==> src/rtl/intersection_pkg.sv <==
// Shared encodings for the intersection phase scheduler: light states, FSM states
// and the vehicle rotation order.
package intersection_pkg;

  typedef enum logic [2:0] {
    SUD     = 3'b000,
    EST     = 3'b001,
    VEST    = 3'b010,
    NORD    = 3'b011,
    PIETONI = 3'b100,
    SERVICE = 3'b111
  } light_t;

  typedef enum logic [1:0] {
    ISSUE      = 2'd0,
    WAIT_READY = 2'd1,
    DWELL      = 2'd2,
    SERVICE_ST = 2'd3
  } fsm_t;

  // Vehicle rotation SUD -> EST -> VEST -> NORD -> SUD; anything else restarts at SUD.
  function automatic light_t next_dir(input light_t dir);
    case (dir)
      SUD:     return EST;
      EST:     return VEST;
      VEST:    return NORD;
      default: return SUD;
    endcase
  endfunction

endpackage

==> src/rtl/dwell_timer.sv <==
// 8-bit load / decrement-on-tick counter. done is a combinational pulse on the tick
// that takes the count from 1 to 0; the count saturates at 0.
module dwell_timer (
  input  logic       clk,
  input  logic       rst,
  input  logic       load,
  input  logic [7:0] load_val,
  input  logic       en,
  input  logic       tick,
  output logic [7:0] count,
  output logic       done
);

  logic [7:0] count_reg;
  logic [7:0] count_next;

  always_comb begin
    count_next = count_reg;
    if (load) begin
      count_next = load_val;
    end else if (en && tick && (count_reg != 8'd0)) begin
      count_next = count_reg - 8'd1;
    end
  end

  always_ff @(posedge clk or negedge rst) begin
    if (!rst) begin
      count_reg <= 8'd0;
    end else begin
      count_reg <= count_next;
    end
  end

  assign count = count_reg;
  assign done  = !load && en && tick && (count_reg == 8'd1);

endmodule

==> src/rtl/intersection_phase_scheduler.sv <==
// Drives the semaphore light module: issues phases, waits for ready_S, times each dwell
// on the seconds tick, inserts pedestrian phases and handles service / fault.
module intersection_phase_scheduler
  import intersection_pkg::*;
#(
  parameter logic [7:0] GREEN_T       = 8'd20,
  parameter logic [7:0] PED_T         = 8'd15,
  parameter logic [7:0] READY_TIMEOUT = 8'd10
) (
  input  logic       clk,
  input  logic       rst,
  input  logic       tick,
  input  logic       ready_S,
  input  logic       ped_req,
  input  logic       service_en,
  output logic [2:0] stare_semafor,
  output logic       phase_valid,
  output logic       ped_ack,
  output logic       fault,
  output logic [7:0] seconds_left
);

  fsm_t   state_reg, state_next;
  light_t stare_reg, stare_next;
  light_t next_vehicle_reg, next_vehicle_next;
  logic   phase_valid_reg, phase_valid_next;
  logic   ped_ack_reg, ped_ack_next;
  logic   fault_reg, fault_next;
  logic   ped_pending_reg, ped_pending_next;

  logic       dwell_load;
  logic [7:0] dwell_val;
  logic [7:0] dwell_count;
  logic       dwell_done;
  logic       to_load;
  logic [7:0] to_count;
  logic       to_done;
  logic       issuing_ped;

  dwell_timer u_dwell (
    .clk      (clk),
    .rst      (rst),
    .load     (dwell_load),
    .load_val (dwell_val),
    .en       (state_reg == DWELL),
    .tick     (tick),
    .count    (dwell_count),
    .done     (dwell_done)
  );

  dwell_timer u_ready_timeout (
    .clk      (clk),
    .rst      (rst),
    .load     (to_load),
    .load_val (READY_TIMEOUT),
    .en       (state_reg == WAIT_READY),
    .tick     (tick),
    .count    (to_count),
    .done     (to_done)
  );

  assign issuing_ped = (state_reg == ISSUE) && ped_pending_reg;

  always_comb begin
    state_next        = state_reg;
    stare_next        = stare_reg;
    next_vehicle_next = next_vehicle_reg;
    phase_valid_next  = 1'b0;
    ped_ack_next      = 1'b0;
    fault_next        = fault_reg;
    ped_pending_next  = ped_pending_reg;
    dwell_load        = 1'b0;
    dwell_val         = GREEN_T;
    to_load           = 1'b0;

    // Requests collapse into one flag; a walk phase never queues a second one behind it.
    if (ped_req && (stare_reg != PIETONI) && !issuing_ped) begin
      ped_pending_next = 1'b1;
    end

    if (service_en && (state_reg != SERVICE_ST)) begin
      state_next       = SERVICE_ST;
      stare_next       = SERVICE;
      phase_valid_next = 1'b1;
    end else begin
      case (state_reg)
        ISSUE: begin
          phase_valid_next = 1'b1;
          to_load          = 1'b1;
          state_next       = WAIT_READY;
          if (ped_pending_reg) begin
            stare_next       = PIETONI;
            ped_ack_next     = 1'b1;
            ped_pending_next = 1'b0;
          end else begin
            stare_next        = next_vehicle_reg;
            next_vehicle_next = next_dir(next_vehicle_reg);
          end
        end
        WAIT_READY: begin
          if (ready_S) begin
            state_next = DWELL;
            dwell_load = 1'b1;
            dwell_val  = (stare_reg == PIETONI) ? PED_T : GREEN_T;
          end else if (to_done || (to_count == 8'd0)) begin
            // A zero count here only happens with a zero timeout: fault at once.
            fault_next       = 1'b1;
            state_next       = SERVICE_ST;
            stare_next       = SERVICE;
            phase_valid_next = 1'b1;
          end
        end
        DWELL: begin
          if (dwell_done || (dwell_count == 8'd0)) begin
            state_next = ISSUE;
          end
        end
        SERVICE_ST: begin
          if (!fault_reg && !service_en) begin
            state_next        = ISSUE;
            next_vehicle_next = SUD;
          end
        end
        default: begin
          state_next = ISSUE;
        end
      endcase
    end
  end

  always_ff @(posedge clk or negedge rst) begin
    if (!rst) begin
      state_reg        <= ISSUE;
      stare_reg        <= SERVICE;
      next_vehicle_reg <= SUD;
      phase_valid_reg  <= 1'b0;
      ped_ack_reg      <= 1'b0;
      fault_reg        <= 1'b0;
      ped_pending_reg  <= 1'b0;
    end else begin
      state_reg        <= state_next;
      stare_reg        <= stare_next;
      next_vehicle_reg <= next_vehicle_next;
      phase_valid_reg  <= phase_valid_next;
      ped_ack_reg      <= ped_ack_next;
      fault_reg        <= fault_next;
      ped_pending_reg  <= ped_pending_next;
    end
  end

  assign stare_semafor = stare_reg;
  assign phase_valid   = phase_valid_reg;
  assign ped_ack       = ped_ack_reg;
  assign fault         = fault_reg;
  assign seconds_left  = (state_reg == DWELL) ? dwell_count : 8'd0;

endmodule

==> config.mk <==
export PLATFORM = asap7
export DESIGN_NAME = intersection_phase_scheduler
export DESIGN_NICKNAME = d
export VERILOG_FILES = /design/src/rtl/intersection_pkg.sv /design/src/rtl/dwell_timer.sv /design/src/rtl/intersection_phase_scheduler.sv
export SDC_FILE = /design/constraint.sdc
export NUM_CORES = 1
export LEC_CHECK = 0
export BUFFER_PORTS_ARGS = -buffer_cell BUFx2_ASAP7_75t_R
export CORE_ASPECT_RATIO = 0.7
export CORE_UTILIZATION = 55
export CORNER = BC
export CTS_CLUSTER_DIAMETER = 10
export DETAILED_ROUTE_END_ITERATION = 12
export PLACE_DENSITY = 0.86
export SYNTH_ARGS = -nofsm -noshare
export SYNTH_HDL_FRONTEND = slang
export SYNTH_SLANG_ARGS = --single-unit
export TNS_END_PERCENT = 100
==> constraint.sdc <==
# times in ps, capacitances in fF
create_clock -name clk -period 340 [get_ports clk]
set_clock_uncertainty 5 [all_clocks]
set_input_delay 34 -clock clk [delete_from_list [all_inputs] [get_ports clk]]
set_output_delay 34 -clock clk [all_outputs]
set_load 0.5 [all_outputs]
==> results of run 1 <==
[cells in the final DEF (no fill, tap or decap)]
cell type    instances
TIEHIx1             27
AND5x2               2
AND4x1               8
INVx4                2
XOR2x2               4
OA21x2              10
AND5x1               2
INVx1               15
NAND2x1              8
AOI22x1              1
OR3x1                5
AOI211x1             2
AND2x2               7
OAI21x1              3
NAND3x1              2
BUFx2               23
AND3x1              14
XOR2x1               1
AO221x1              2
OR4x1                1
XNOR2x1              1
NOR2x1              16
AOI21x1              4
XNOR2x2              1
INVx2                2
DFFASRHQNx1         27
AND4x2               3
OR2x2                4
AND2x4               2
AO21x1              11
[final timing paths]
kind,end,cells after the start
worst max-delay path,seconds_left[0],4
worst min-delay path,u_dwell.count[2],2
worst max register to register,u_ready_timeout.count[4],5
worst min register to register,stare_semafor[2],1
max in group asynchronous,stare_semafor[1],2
min in group clk,ped_pending_reg,4
[layer usage]
layer	wire [um]	share of wire (%)	GRT usage, %	vias to the layer above
M7	0	0	0	-
M6	0	0	0	0
M5	15	3.8	2.520	0
M4	30	7.7	1.686	16
M3	190	48	13.02	83
M2	156	40	16.72	871
M1	-	-	-	626
[cell type report]
class | count | area (um^2) | area share, %
inverter | 18 | 0.8602 | 3.143
clock inverter | 1 | 0.08748 | 0.3197
multi-input combinational | 114 | 12.16 | 44.43
tap | 40 | 1.166 | 4.262
clock buffer | 3 | 0.2187 | 0.7991
sequential | 27 | 10.24 | 37.40
timing repair buffer | 20 | 1.458 | 5.328
tie | 27 | 1.181 | 4.315
[critical path, stage by stage, from the launching register on]
cell and delay, ps:
DFFASRHQNx1 77, INVx4 16, NAND2x1 31, NOR2x1 12, BUFx2 16
[through the flow]
step	utilization (%)	area [um^2]	setup WS, ps
floorplan	-	25.12	155.3
global placement	63.83	26.99	127.5
detailed placement	63.83	26.99	123.4
CTS	64.72	27.37	107.1
global route	64.72	27.37	99.68
finish	64.72	27.37	107.6
[repair_timing]
item / 4_1_cts / 5_1_grt
hold buffers: 1 / 0
hold endpoints to repair: 20 / 0
setup buffers: 0 / 0
gates resized for setup: 0 / 0
[power by group through the flow]
| stage | logic, mW | clock network (mW) | registers, mW |
|---|---|---|---|
| floorplan | 0.282 | 0 | 0.220 |
| global placement | 0.276 | 0 | 0.255 |
| detailed placement | 0.278 | 0 | 0.257 |
| CTS | 0.279 | 0.0535 | 0.253 |
| global route | 0.293 | 0.0560 | 0.258 |
| finish | 0.279 | 0.0520 | 0.253 |
[cell usage after synthesis]
cell type / instances
NAND3x1: 2
AND4x1: 8
BUFx2: 3
INVx4: 1
NOR2x1: 16
TIEHIx1: 1
AOI21x1: 4
AO221x1: 2
AND5x1: 2
XOR2x1: 1
XNOR2x2: 1
OR2x2: 4
AOI211x1: 2
NAND2x1: 8
AND5x2: 2
AND3x1: 14
AOI22x1: 1
AND2x4: 2
AND4x2: 3
OR4x1: 1
AND2x2: 7
BUFx6f: 2
XOR2x2: 4
XNOR2x1: 1
INVx2: 2
BUFx3: 2
OAI21x1: 3
AO21x1: 11
OR3x1: 5
INVx1: 15
DFFASRHQNx1: 27
OA21x2: 10
[cells by family (layout without fill, tap and decap cells)]
| logic type | after synthesis | count (layout) |
|---|---|---|
| and+or+nand+nor | 74 | 74 |
| AOI/OAI and AO/OA | 33 | 33 |
| DFF | 27 | 27 |
| buffers and inverters | 25 | 42 |
| xor gates and xnor gates | 7 | 7 |
| other | 1 | 27 |
==> run_results.csv, run 1 <==
group,metric,value,unit
pwr,power-per-cell-area,21330,nW/um^2
pwr,ir_drop,5.821,mV
cts,number_of_levels_in_the_clock_h_tree,1,
critical_path,reg2reg_setup_slack,121,ps
synthesis,synth_seq_area_share,42.67,%
synthesis,yosysWarnings,1,
critical_path,critical_path_class,"reg -> out",
timing,max_slew_headroom_at_the_worst_pin,72.89,%
timing,report.final.setup_viol,0,
floorplan,fp.dieArea,74.43,um^2
drt,drc_errors,0,
synthesis,yosys_reg_bits,27,
synthesis,synth-adder-area-share,0,%
critical_path,cp_max_fo,10,
pwr,p_total,0.5837,mW
drt,via_count,1596,
synthesis,synth_area,23.98,um^2
cts,cts.path.max_buffers,2,
placed_design,number_of_buffers_added_on_ports,19,
timing,clock.fmax,4302,MHz
synthesis,yosys.cell_types.count,32,
critical_path,cp.arrival,193,ps
critical_path,regToRegStartpoint,"state_reg[0]",
flow_run,max_cap_viol_count,0,
synthesis,simple_gate_area_share_of_the_yosys_netlist,30.94,%
synthesis,synth_area_per_cell,0.1436,um^2
layout,syn_to_final_growth,14.10,%
critical_path,worstPathRequired,301,ps
drt,pre_antenna_drt_iters,3,
floorplan,io-pin-count,20,
synthesis,synth_top_area_share,42.67,%
synthesis,synth-xor-area-share,4.802,%
timing,fin_crit_sh,68.36,%
layout,n_fill_cell,236,
placed_design,place.gp.congestion,0.5302,
pwr,switching_portion_of_total_power,41.95,%
pwr,cellLeakagePower,13.67,nW
synthesis,largest_family_of_logic_cells_by_synthesized_area,"simple AND/OR/NAND/NOR gates",
cts,cts-buffers-inserted,3,
synthesis,yosys-top-cells-area,"DFFASRHQNx1 43%, NOR2x1 5.8%, AND3x1 5.1%, OA21x2 4.3%, AO21x1 4.0%",
timing,finalSetupTns,0,ps
pwr,cell_internal_pwr,0.3388,mW
layout,finish.net_count,217,
timing,grt_setup_unrepaired,"false",
cts,cts.sinks,27,
synthesis,post_synth_inst_count,167,
timing,min_period,232.4,ps
layout,layout.cells.non_filler,250,
placed_design,dp_hpwl,301.9,um
timing,hold_slack,8.779,ps
pwr,power.net_switching,0.2449,mW
timing,final_hold_viol_count,0,
synthesis,synth_compound_gate_area_share,14.95,%
floorplan,coreArea,42.28,um^2
drt,route.detailed.wl_per_inst,1.568,um
floorplan,floorplan.initialDensity,56.72,%
critical_path,critPathLaunch,"state_reg[1]",
pwr,clock_power_share,8.9,%
run_status,run_status,"completed",
layout,final_layout_size_suffix_gt1_share,28.57,%
grt,grt_overflow,0,
floorplan,die_width,9.892,um
drt,route.detailed.vias_per_inst,6.384,
grt,first_pass_grt_wire_length,662,um
drt,dr.first_iter.drc_count,37,
grt,first_global_vias,1457,
cts,cts.reportedPaths.clkPinSlew,35,ps
synthesis,synth_top_cell_by_area,"DFFASRHQNx1",
pwr,power_frac_seq,43.4,%
drt,final_antenna_net_count,0,
cts,clock_latency_reported_for_the_late_side_of_the_worst_skew_pair,39,ps
drt,finalWirelength,392,um
pwr,power.share.combinational,47.7,%
timing,finalMaxSlewViolations,0,
cts,clk_root_buffer_cell,"BUFx2",
cts,tritoncts,"done",
placed_design,placedCellCount,245,
floorplan,core.rowCount,20,
timing,max_slew.worst_pin.slew,86.76,ps
floorplan,die_height,7.524,um
grt,global_route.usage.total,6.870,%
critical_path,cp-end-kind,"output pin",
grt,grt_max_degree,28,
layout,n_antenna_cell,0,
min_path,worst_hold_path_type,"in -> async",
critical_path,worst_setup_path_start_kind,"register",
No activity file was read; power rests on OpenSTA's default activity.
==> run 2, diff against run 1 <==
clock period = 230 ps   (was 340 ps; I/O delays follow)
==> run 2 against run 1 <==
Setup slack worse by 95 ps; global-route usage decreased by 0.22 points; register-to-register slack worse by 90 ps; clock-buffer cell count did not move; largest cell class unchanged.
==> run_results.csv, run 2 (synthesized netlist as in run 1, its figures left out) <==
group,metric,value,unit
run_status,run_status,"completed",
pwr,ir_drop,8.086,mV
critical_path,cp_max_fo,10,
pwr,cellLeakagePower,14.02,nW
critical_path,worstPathRequired,202,ps
cts,cts_resized,0,
grt,first_global_vias,1460,
critical_path,critical_path.top_delay_family,"flip-flops",
cts,number_of_levels_in_the_clock_h_tree,1,
layout,layout.cells.non_filler,256,
floorplan,die_height,7.524,um
min_path,worst_hold_path_type,"in -> reg",
drt,wirelength_m2,156,um
drt,drc_errors,0,
grt,global_route.usage.total,6.648,%
drt,wl_m4,29,um
placed_design,dp_slack,34.99,ps
pwr,power-per-cell-area,31400,nW/um^2
placed_design,dp_hpwl,296.7,um
timing,finalMaxSlewViolations,0,
floorplan,core.rowCount,20,
drt,route.detailed.vias_per_inst,6.422,
layout,post-route-cell-area,27.85,um^2
cts,cts-buffers-inserted,3,
critical_path,timing.critical_path.slowest_stage_cell,"DFFASRHQNx1",
layout,n_fill_cell,238,
floorplan,io-pin-count,20,
drt,finalWirelength,387,um
drt,dr.first_iter.drc_count,65,
critical_path,critical_path.n_buffers_inverters,2,
timing,grt_setup_unrepaired,"false",
placed_design,placedCellCount,248,
timing,max_slew.worst_pin.slew,83.30,ps
critical_path,cp.arrival,189,ps
timing,clock.fmax,4599,MHz
grt,first_pass_grt_wire_length,655,um
critical_path,critical_path_cell_by_cell,"INVx4 > NAND2x1 > NOR2x1 > BUFx2",
grt,grt_max_degree,26,
grt,grt_overflow,0,
timing,layout_setup_ws,12.55,ps
layout,n_antenna_cell,0,
drt,via_count,1644,
cts,cts.sinks,27,
flow_run,max_cap_viol_count,0,
placed_design,place.gp.congestion,0.5245,
timing,min_period,217.5,ps
critical_path,cp-end-kind,"output pin",
pwr,p_total,0.8745,mW
layout,syn_to_final_growth,16.11,%
layout,area.sequential,10.24,um^2
timing,finalSetupTns,0,ps
critical_path,critical-path-max-stage-delay,76,ps
floorplan,floorplan.initialDensity,56.72,%
layout,final_layout_size_suffix_gt1_share,30.56,%
critical_path,worst_setup_path_start_kind,"register",
drt,final_antenna_net_count,0,
cts,tritoncts,"done",
floorplan,coreArea,42.28,um^2
cts,clock_latency_reported_for_the_late_side_of_the_worst_skew_pair,39,ps
critical_path,critical_path_class,"reg -> out",
floorplan,die_width,9.892,um
timing,max_slew_headroom_at_the_worst_pin,73.97,%
cts,cts.reportedPaths.clkPinSlew,36,ps
cts,cts.path.max_buffers,2,
layout,most-common-layout-cells,"27 x DFFASRHQNx1, 27 x TIEHIx1, 26 x BUFx2",
floorplan,fp.dieArea,74.43,um^2
cts,postCtsSetupRepairBufs,0,
drt,wl_m3,187,um
placed_design,number_of_buffers_added_on_ports,19,
drt,pre_antenna_drt_iters,4,
timing,final_hold_viol_count,0,
layout,area_of_the_multi_input_gates,12.16,um^2
cts,clk_root_buffer_cell,"BUFx2",
drt,route.detailed.wl_per_inst,1.512,um
timing,fin_crit_sh,94.54,%
cts,postCtsHoldBufs,4,
placed_design,postPlaceCellArea,27.25,um^2
layout,finish.net_count,223,
timing,report.final.setup_viol,0,
-- run 2: power breakdown --
group,internal (mW),leakage (nW),switching (mW)
logic,0.229,10.8,0.210
registers,0.260,3.04,0.0969
clock network,0.0211,0.196,0.0566
-- run 2: area by class of cell --
cell class / instances / share of cell area, %
clock inverter: 1 / 0.3141
tap: 40 / 4.188
sequential: 27 / 36.75
clock buffer: 3 / 0.7853
timing repair buffer: 26 / 6.963
multi-input combinational: 114 / 43.66
tie: 27 / 4.241
inverter: 18 / 3.089
-- run 2: per-layer routing --
metal	part of all wire [%]	global-route usage (%)	vias to the layer above
M1	-	-	638
M2	40	16.52	893
M3	48	12.55	96
M4	7.5	1.631	17
M5	3.4	2.119	0
M6	0	0	0
M7	0	0	-
-- run 2: worst register-to-register path: cells and delay by family (launching register included) --
family        cells  stage delay [ps]
xor+xnor          1               20
buf+inv           1               19
flops             1               76
simple gates      3               69
-- run 2: final timing paths --
path | endpoint | cells after the start | slack [ps] | start
max | seconds_left[5] | 4 | 13 | state_reg[1]
min | state_reg[0] | 3 | 2 | ready_S
max reg2reg | u_dwell.count[2] | 5 | 31 | state_reg[1]
min reg2reg | stare_semafor[2] | 1 | 33 | stare_semafor[2]
max in group asynchronous | u_dwell.count[2] | 4 | 158 | rst
min in group asynchronous | u_ready_timeout.count[5] | 3 | 9 | rst
-- run 2: metrics by stage --
stage | hold slack [ps] | util (%)
2_1_floorplan | -7.792 | -
3_3_place_gp | 33.45 | 64.45
3_5_place_dp | 33.63 | 64.45
4_1_cts | 1.229 | 65.86
5_1_grt | 0.6262 | 65.86
6_report | 1.801 | 65.86
==> run 3, diff against run 2 <==
CORE_UTILIZATION = 36   (was 55)
CTS_BUF_LIST = BUFx2_ASAP7_75t_R   (was not set)
PLACE_DENSITY = 0.64   (was 0.86)
==> run 3 against run 2 <==
The flow now finishes with violations (negative hold slack); cell area rose by 0.58%; fmax up 0.22%; critical path depth did not move; clock-buffer cell count increased by 1; core utilization is 21 points lower; critical endpoint is now seconds_left[6]; largest power group unchanged.
==> run_results.csv, run 3 (synthesized netlist as in run 1, its figures left out) <==
group,metric,value,unit
run_status,run_status,"complete, but fails checks",
run_status,violations,"negative hold slack",
grt,grt_max_degree,28,
placed_design,dp_slack,34.62,ps
pwr,power_frac_seq,39.9,%
drt,finalWirelength,418,um
cts,cts.reportedPaths.clkPinSlew,33,ps
placed_design,place.gp.congestion,0.5487,
critical_path,regToRegStartpoint,"state_reg[1]",
pwr,power.net_switching,0.3650,mW
pwr,power-per-cell-area,31450,nW/um^2
grt,gr-usage-m3,7.711,%
floorplan,io-pin-count,20,
drt,wirelength_m2,202,um
drt,route.detailed.wl_per_inst,1.589,um
layout,syn_to_final_growth,16.78,%
cts,cts.sinks,27,
pwr,p_total,0.8808,mW
critical_path,cp.arrival,189,ps
grt,globalRoutem2Util,13.99,%
placed_design,dp_hpwl,317.7,um
drt,drc_errors,0,
timing,hold_slack,-2.450,ps
timing,layout_setup_ws,13.02,ps
pwr,clock_power_share,8.6,%
timing,final_hold_viol_count,4,
timing,grt_setup_unrepaired,"false",
grt,global_route.peak_usage_layer,"M2",
placed_design,number_of_buffers_added_on_ports,19,
cts,clock_latency_reported_for_the_late_side_of_the_worst_skew_pair,38,ps
critical_path,critical_path.top_delay_family,"flip-flops",
cts,clk_root_buffer_cell,"BUFx2",
pwr,ir_drop,6.085,mV
grt,m4_usage,1.755,%
drt,final_antenna_net_count,0,
critical_path,critical-path-max-stage-delay,76,ps
grt,first_global_vias,1432,
critical_path,reg2reg_setup_slack,26,ps
cts,number_of_levels_in_the_clock_h_tree,1,
timing,fin_crit_sh,94.34,%
layout,final_layout_size_suffix_gt1_share,30.23,%
floorplan,fp.dieArea,103.8,um^2
floorplan,die_height,8.829,um
pwr,switching_portion_of_total_power,41.45,%
pwr,cellLeakagePower,13.98,nW
critical_path,ff2ff_path_depth,5,
drt,via_count,1637,
cts,tritoncts,"done",
critical_path,critical_path.n_buffers_inverters,2,
timing,min_period,217.0,ps
drt,wl_m3,165,um
min_path,worst_hold_path_type,"in -> async",
grt,first_pass_grt_wire_length,670,um
critical_path,critical_path_class,"reg -> out",
timing,clock.fmax,4609,MHz
timing,finalMaxSlewViolations,0,
cts,cts.path.max_buffers,2,
cts,cts_resized,0,
floorplan,coreArea,62.99,um^2
drt,route.detailed.vias_per_inst,6.224,
floorplan,floorplan.initialDensity,38.08,%
floorplan,die_width,11.76,um
critical_path,worstPathRequired,202,ps
critical_path,path_depth,4,
drt,wl_m4,36,um
critical_path,cp_max_fo,10,
layout,most-common-layout-cells,"27 x DFFASRHQNx1, 27 x TIEHIx1, 25 x BUFx2",
timing,max_slew_headroom_at_the_worst_pin,69.94,%
timing,max_slew.worst_pin.slew,96.19,ps
critical_path,worst_setup_path_start_kind,"register",
floorplan,core.rowCount,24,
layout,n_fill_cell,330,
layout,n_antenna_cell,0,
timing,report.final.setup_viol,0,
drt,dr.first_iter.drc_count,74,
timing,finalSetupTns,0,ps
critical_path,timing.critical_path.slowest_stage_cell,"DFFASRHQNx1",
grt,global_route.usage.total,5.065,%
layout,finish.net_count,222,
pwr,cell_internal_pwr,0.5157,mW
critical_path,crit_reg_reg_endpoint,"u_dwell.count[2]",
drt,pre_antenna_drt_iters,4,
cts,cts-buffers-inserted,3,
flow_run,max_cap_viol_count,0,
critical_path,cp-end-kind,"output pin",
critical_path,critical_path_cell_by_cell,"INVx4 > NAND2x1 > NOR2x1 > BUFx2",
pwr,power.share.combinational,51.5,%
grt,grt_overflow,0,
==> run 3: cell type report <==
class / instances / area (um^2) / share of cell area [%]
tie: 27 / 1.181 / 4.217
tap: 48 / 1.400 / 4.997
clock buffer: 4 / 0.2916 / 1.041
timing repair buffer: 25 / 1.881 / 6.715
sequential: 27 / 10.24 / 36.54
inverter: 18 / 0.8602 / 3.071
multi-input combinational: 114 / 12.16 / 43.41
==> run 3: power by group through the flow <==
stage                     clock network (mW)  logic [mW]  registers, mW
after floorplan                            0       0.416          0.325
after global placement                     0       0.449          0.356
after detailed placement                   0       0.452          0.356
after CTS                             0.0785       0.453          0.351
after global routing                  0.0822       0.472          0.357
final                                 0.0761       0.454          0.351
==> run 3: worst max-delay path by stage <==
stage	to	from
final	seconds_left[6]	state_reg[1]
after global routing	seconds_left[6]	state_reg[1]
after CTS	seconds_left[5]	state_reg[1]
after detailed placement	u_dwell.count[2]	state_reg[1]
after global placement	u_dwell.count[2]	state_reg[1]
after floorplan	u_dwell.count[6]	u_dwell.count[0]
==> run 3: per-layer routing <==
metal / share of wire [%] / vias up
M5: 3.1 / 0
M3: 39 / 86
M1: - / 636
M2: 48 / 901
M4: 8.6 / 14
M7: 0 / -
M6: 0 / 0
==> run 3: through the flow <==
step | area [um^2] | std cells | hold slack (ps) | utilization [%]
after floorplan | 25.12 | 193 | -7.792 | -
after global placement | 27.57 | 257 | 33.87 | 43.77
after detailed placement | 27.57 | 257 | 35.07 | 43.77
after CTS | 27.94 | 262 | 0.008028 | 44.35
after global routing | 28.01 | 263 | 0.2239 | 44.47
final | 28.01 | 263 | -2.450 | 44.47
==> run 3: timing repair <==
| item | CTS | global route |
|---|---|---|
| hold buffers | 1 | 1 |
| setup buffers | 0 | 0 |
| hold endpoints to repair | 24 | 1 |
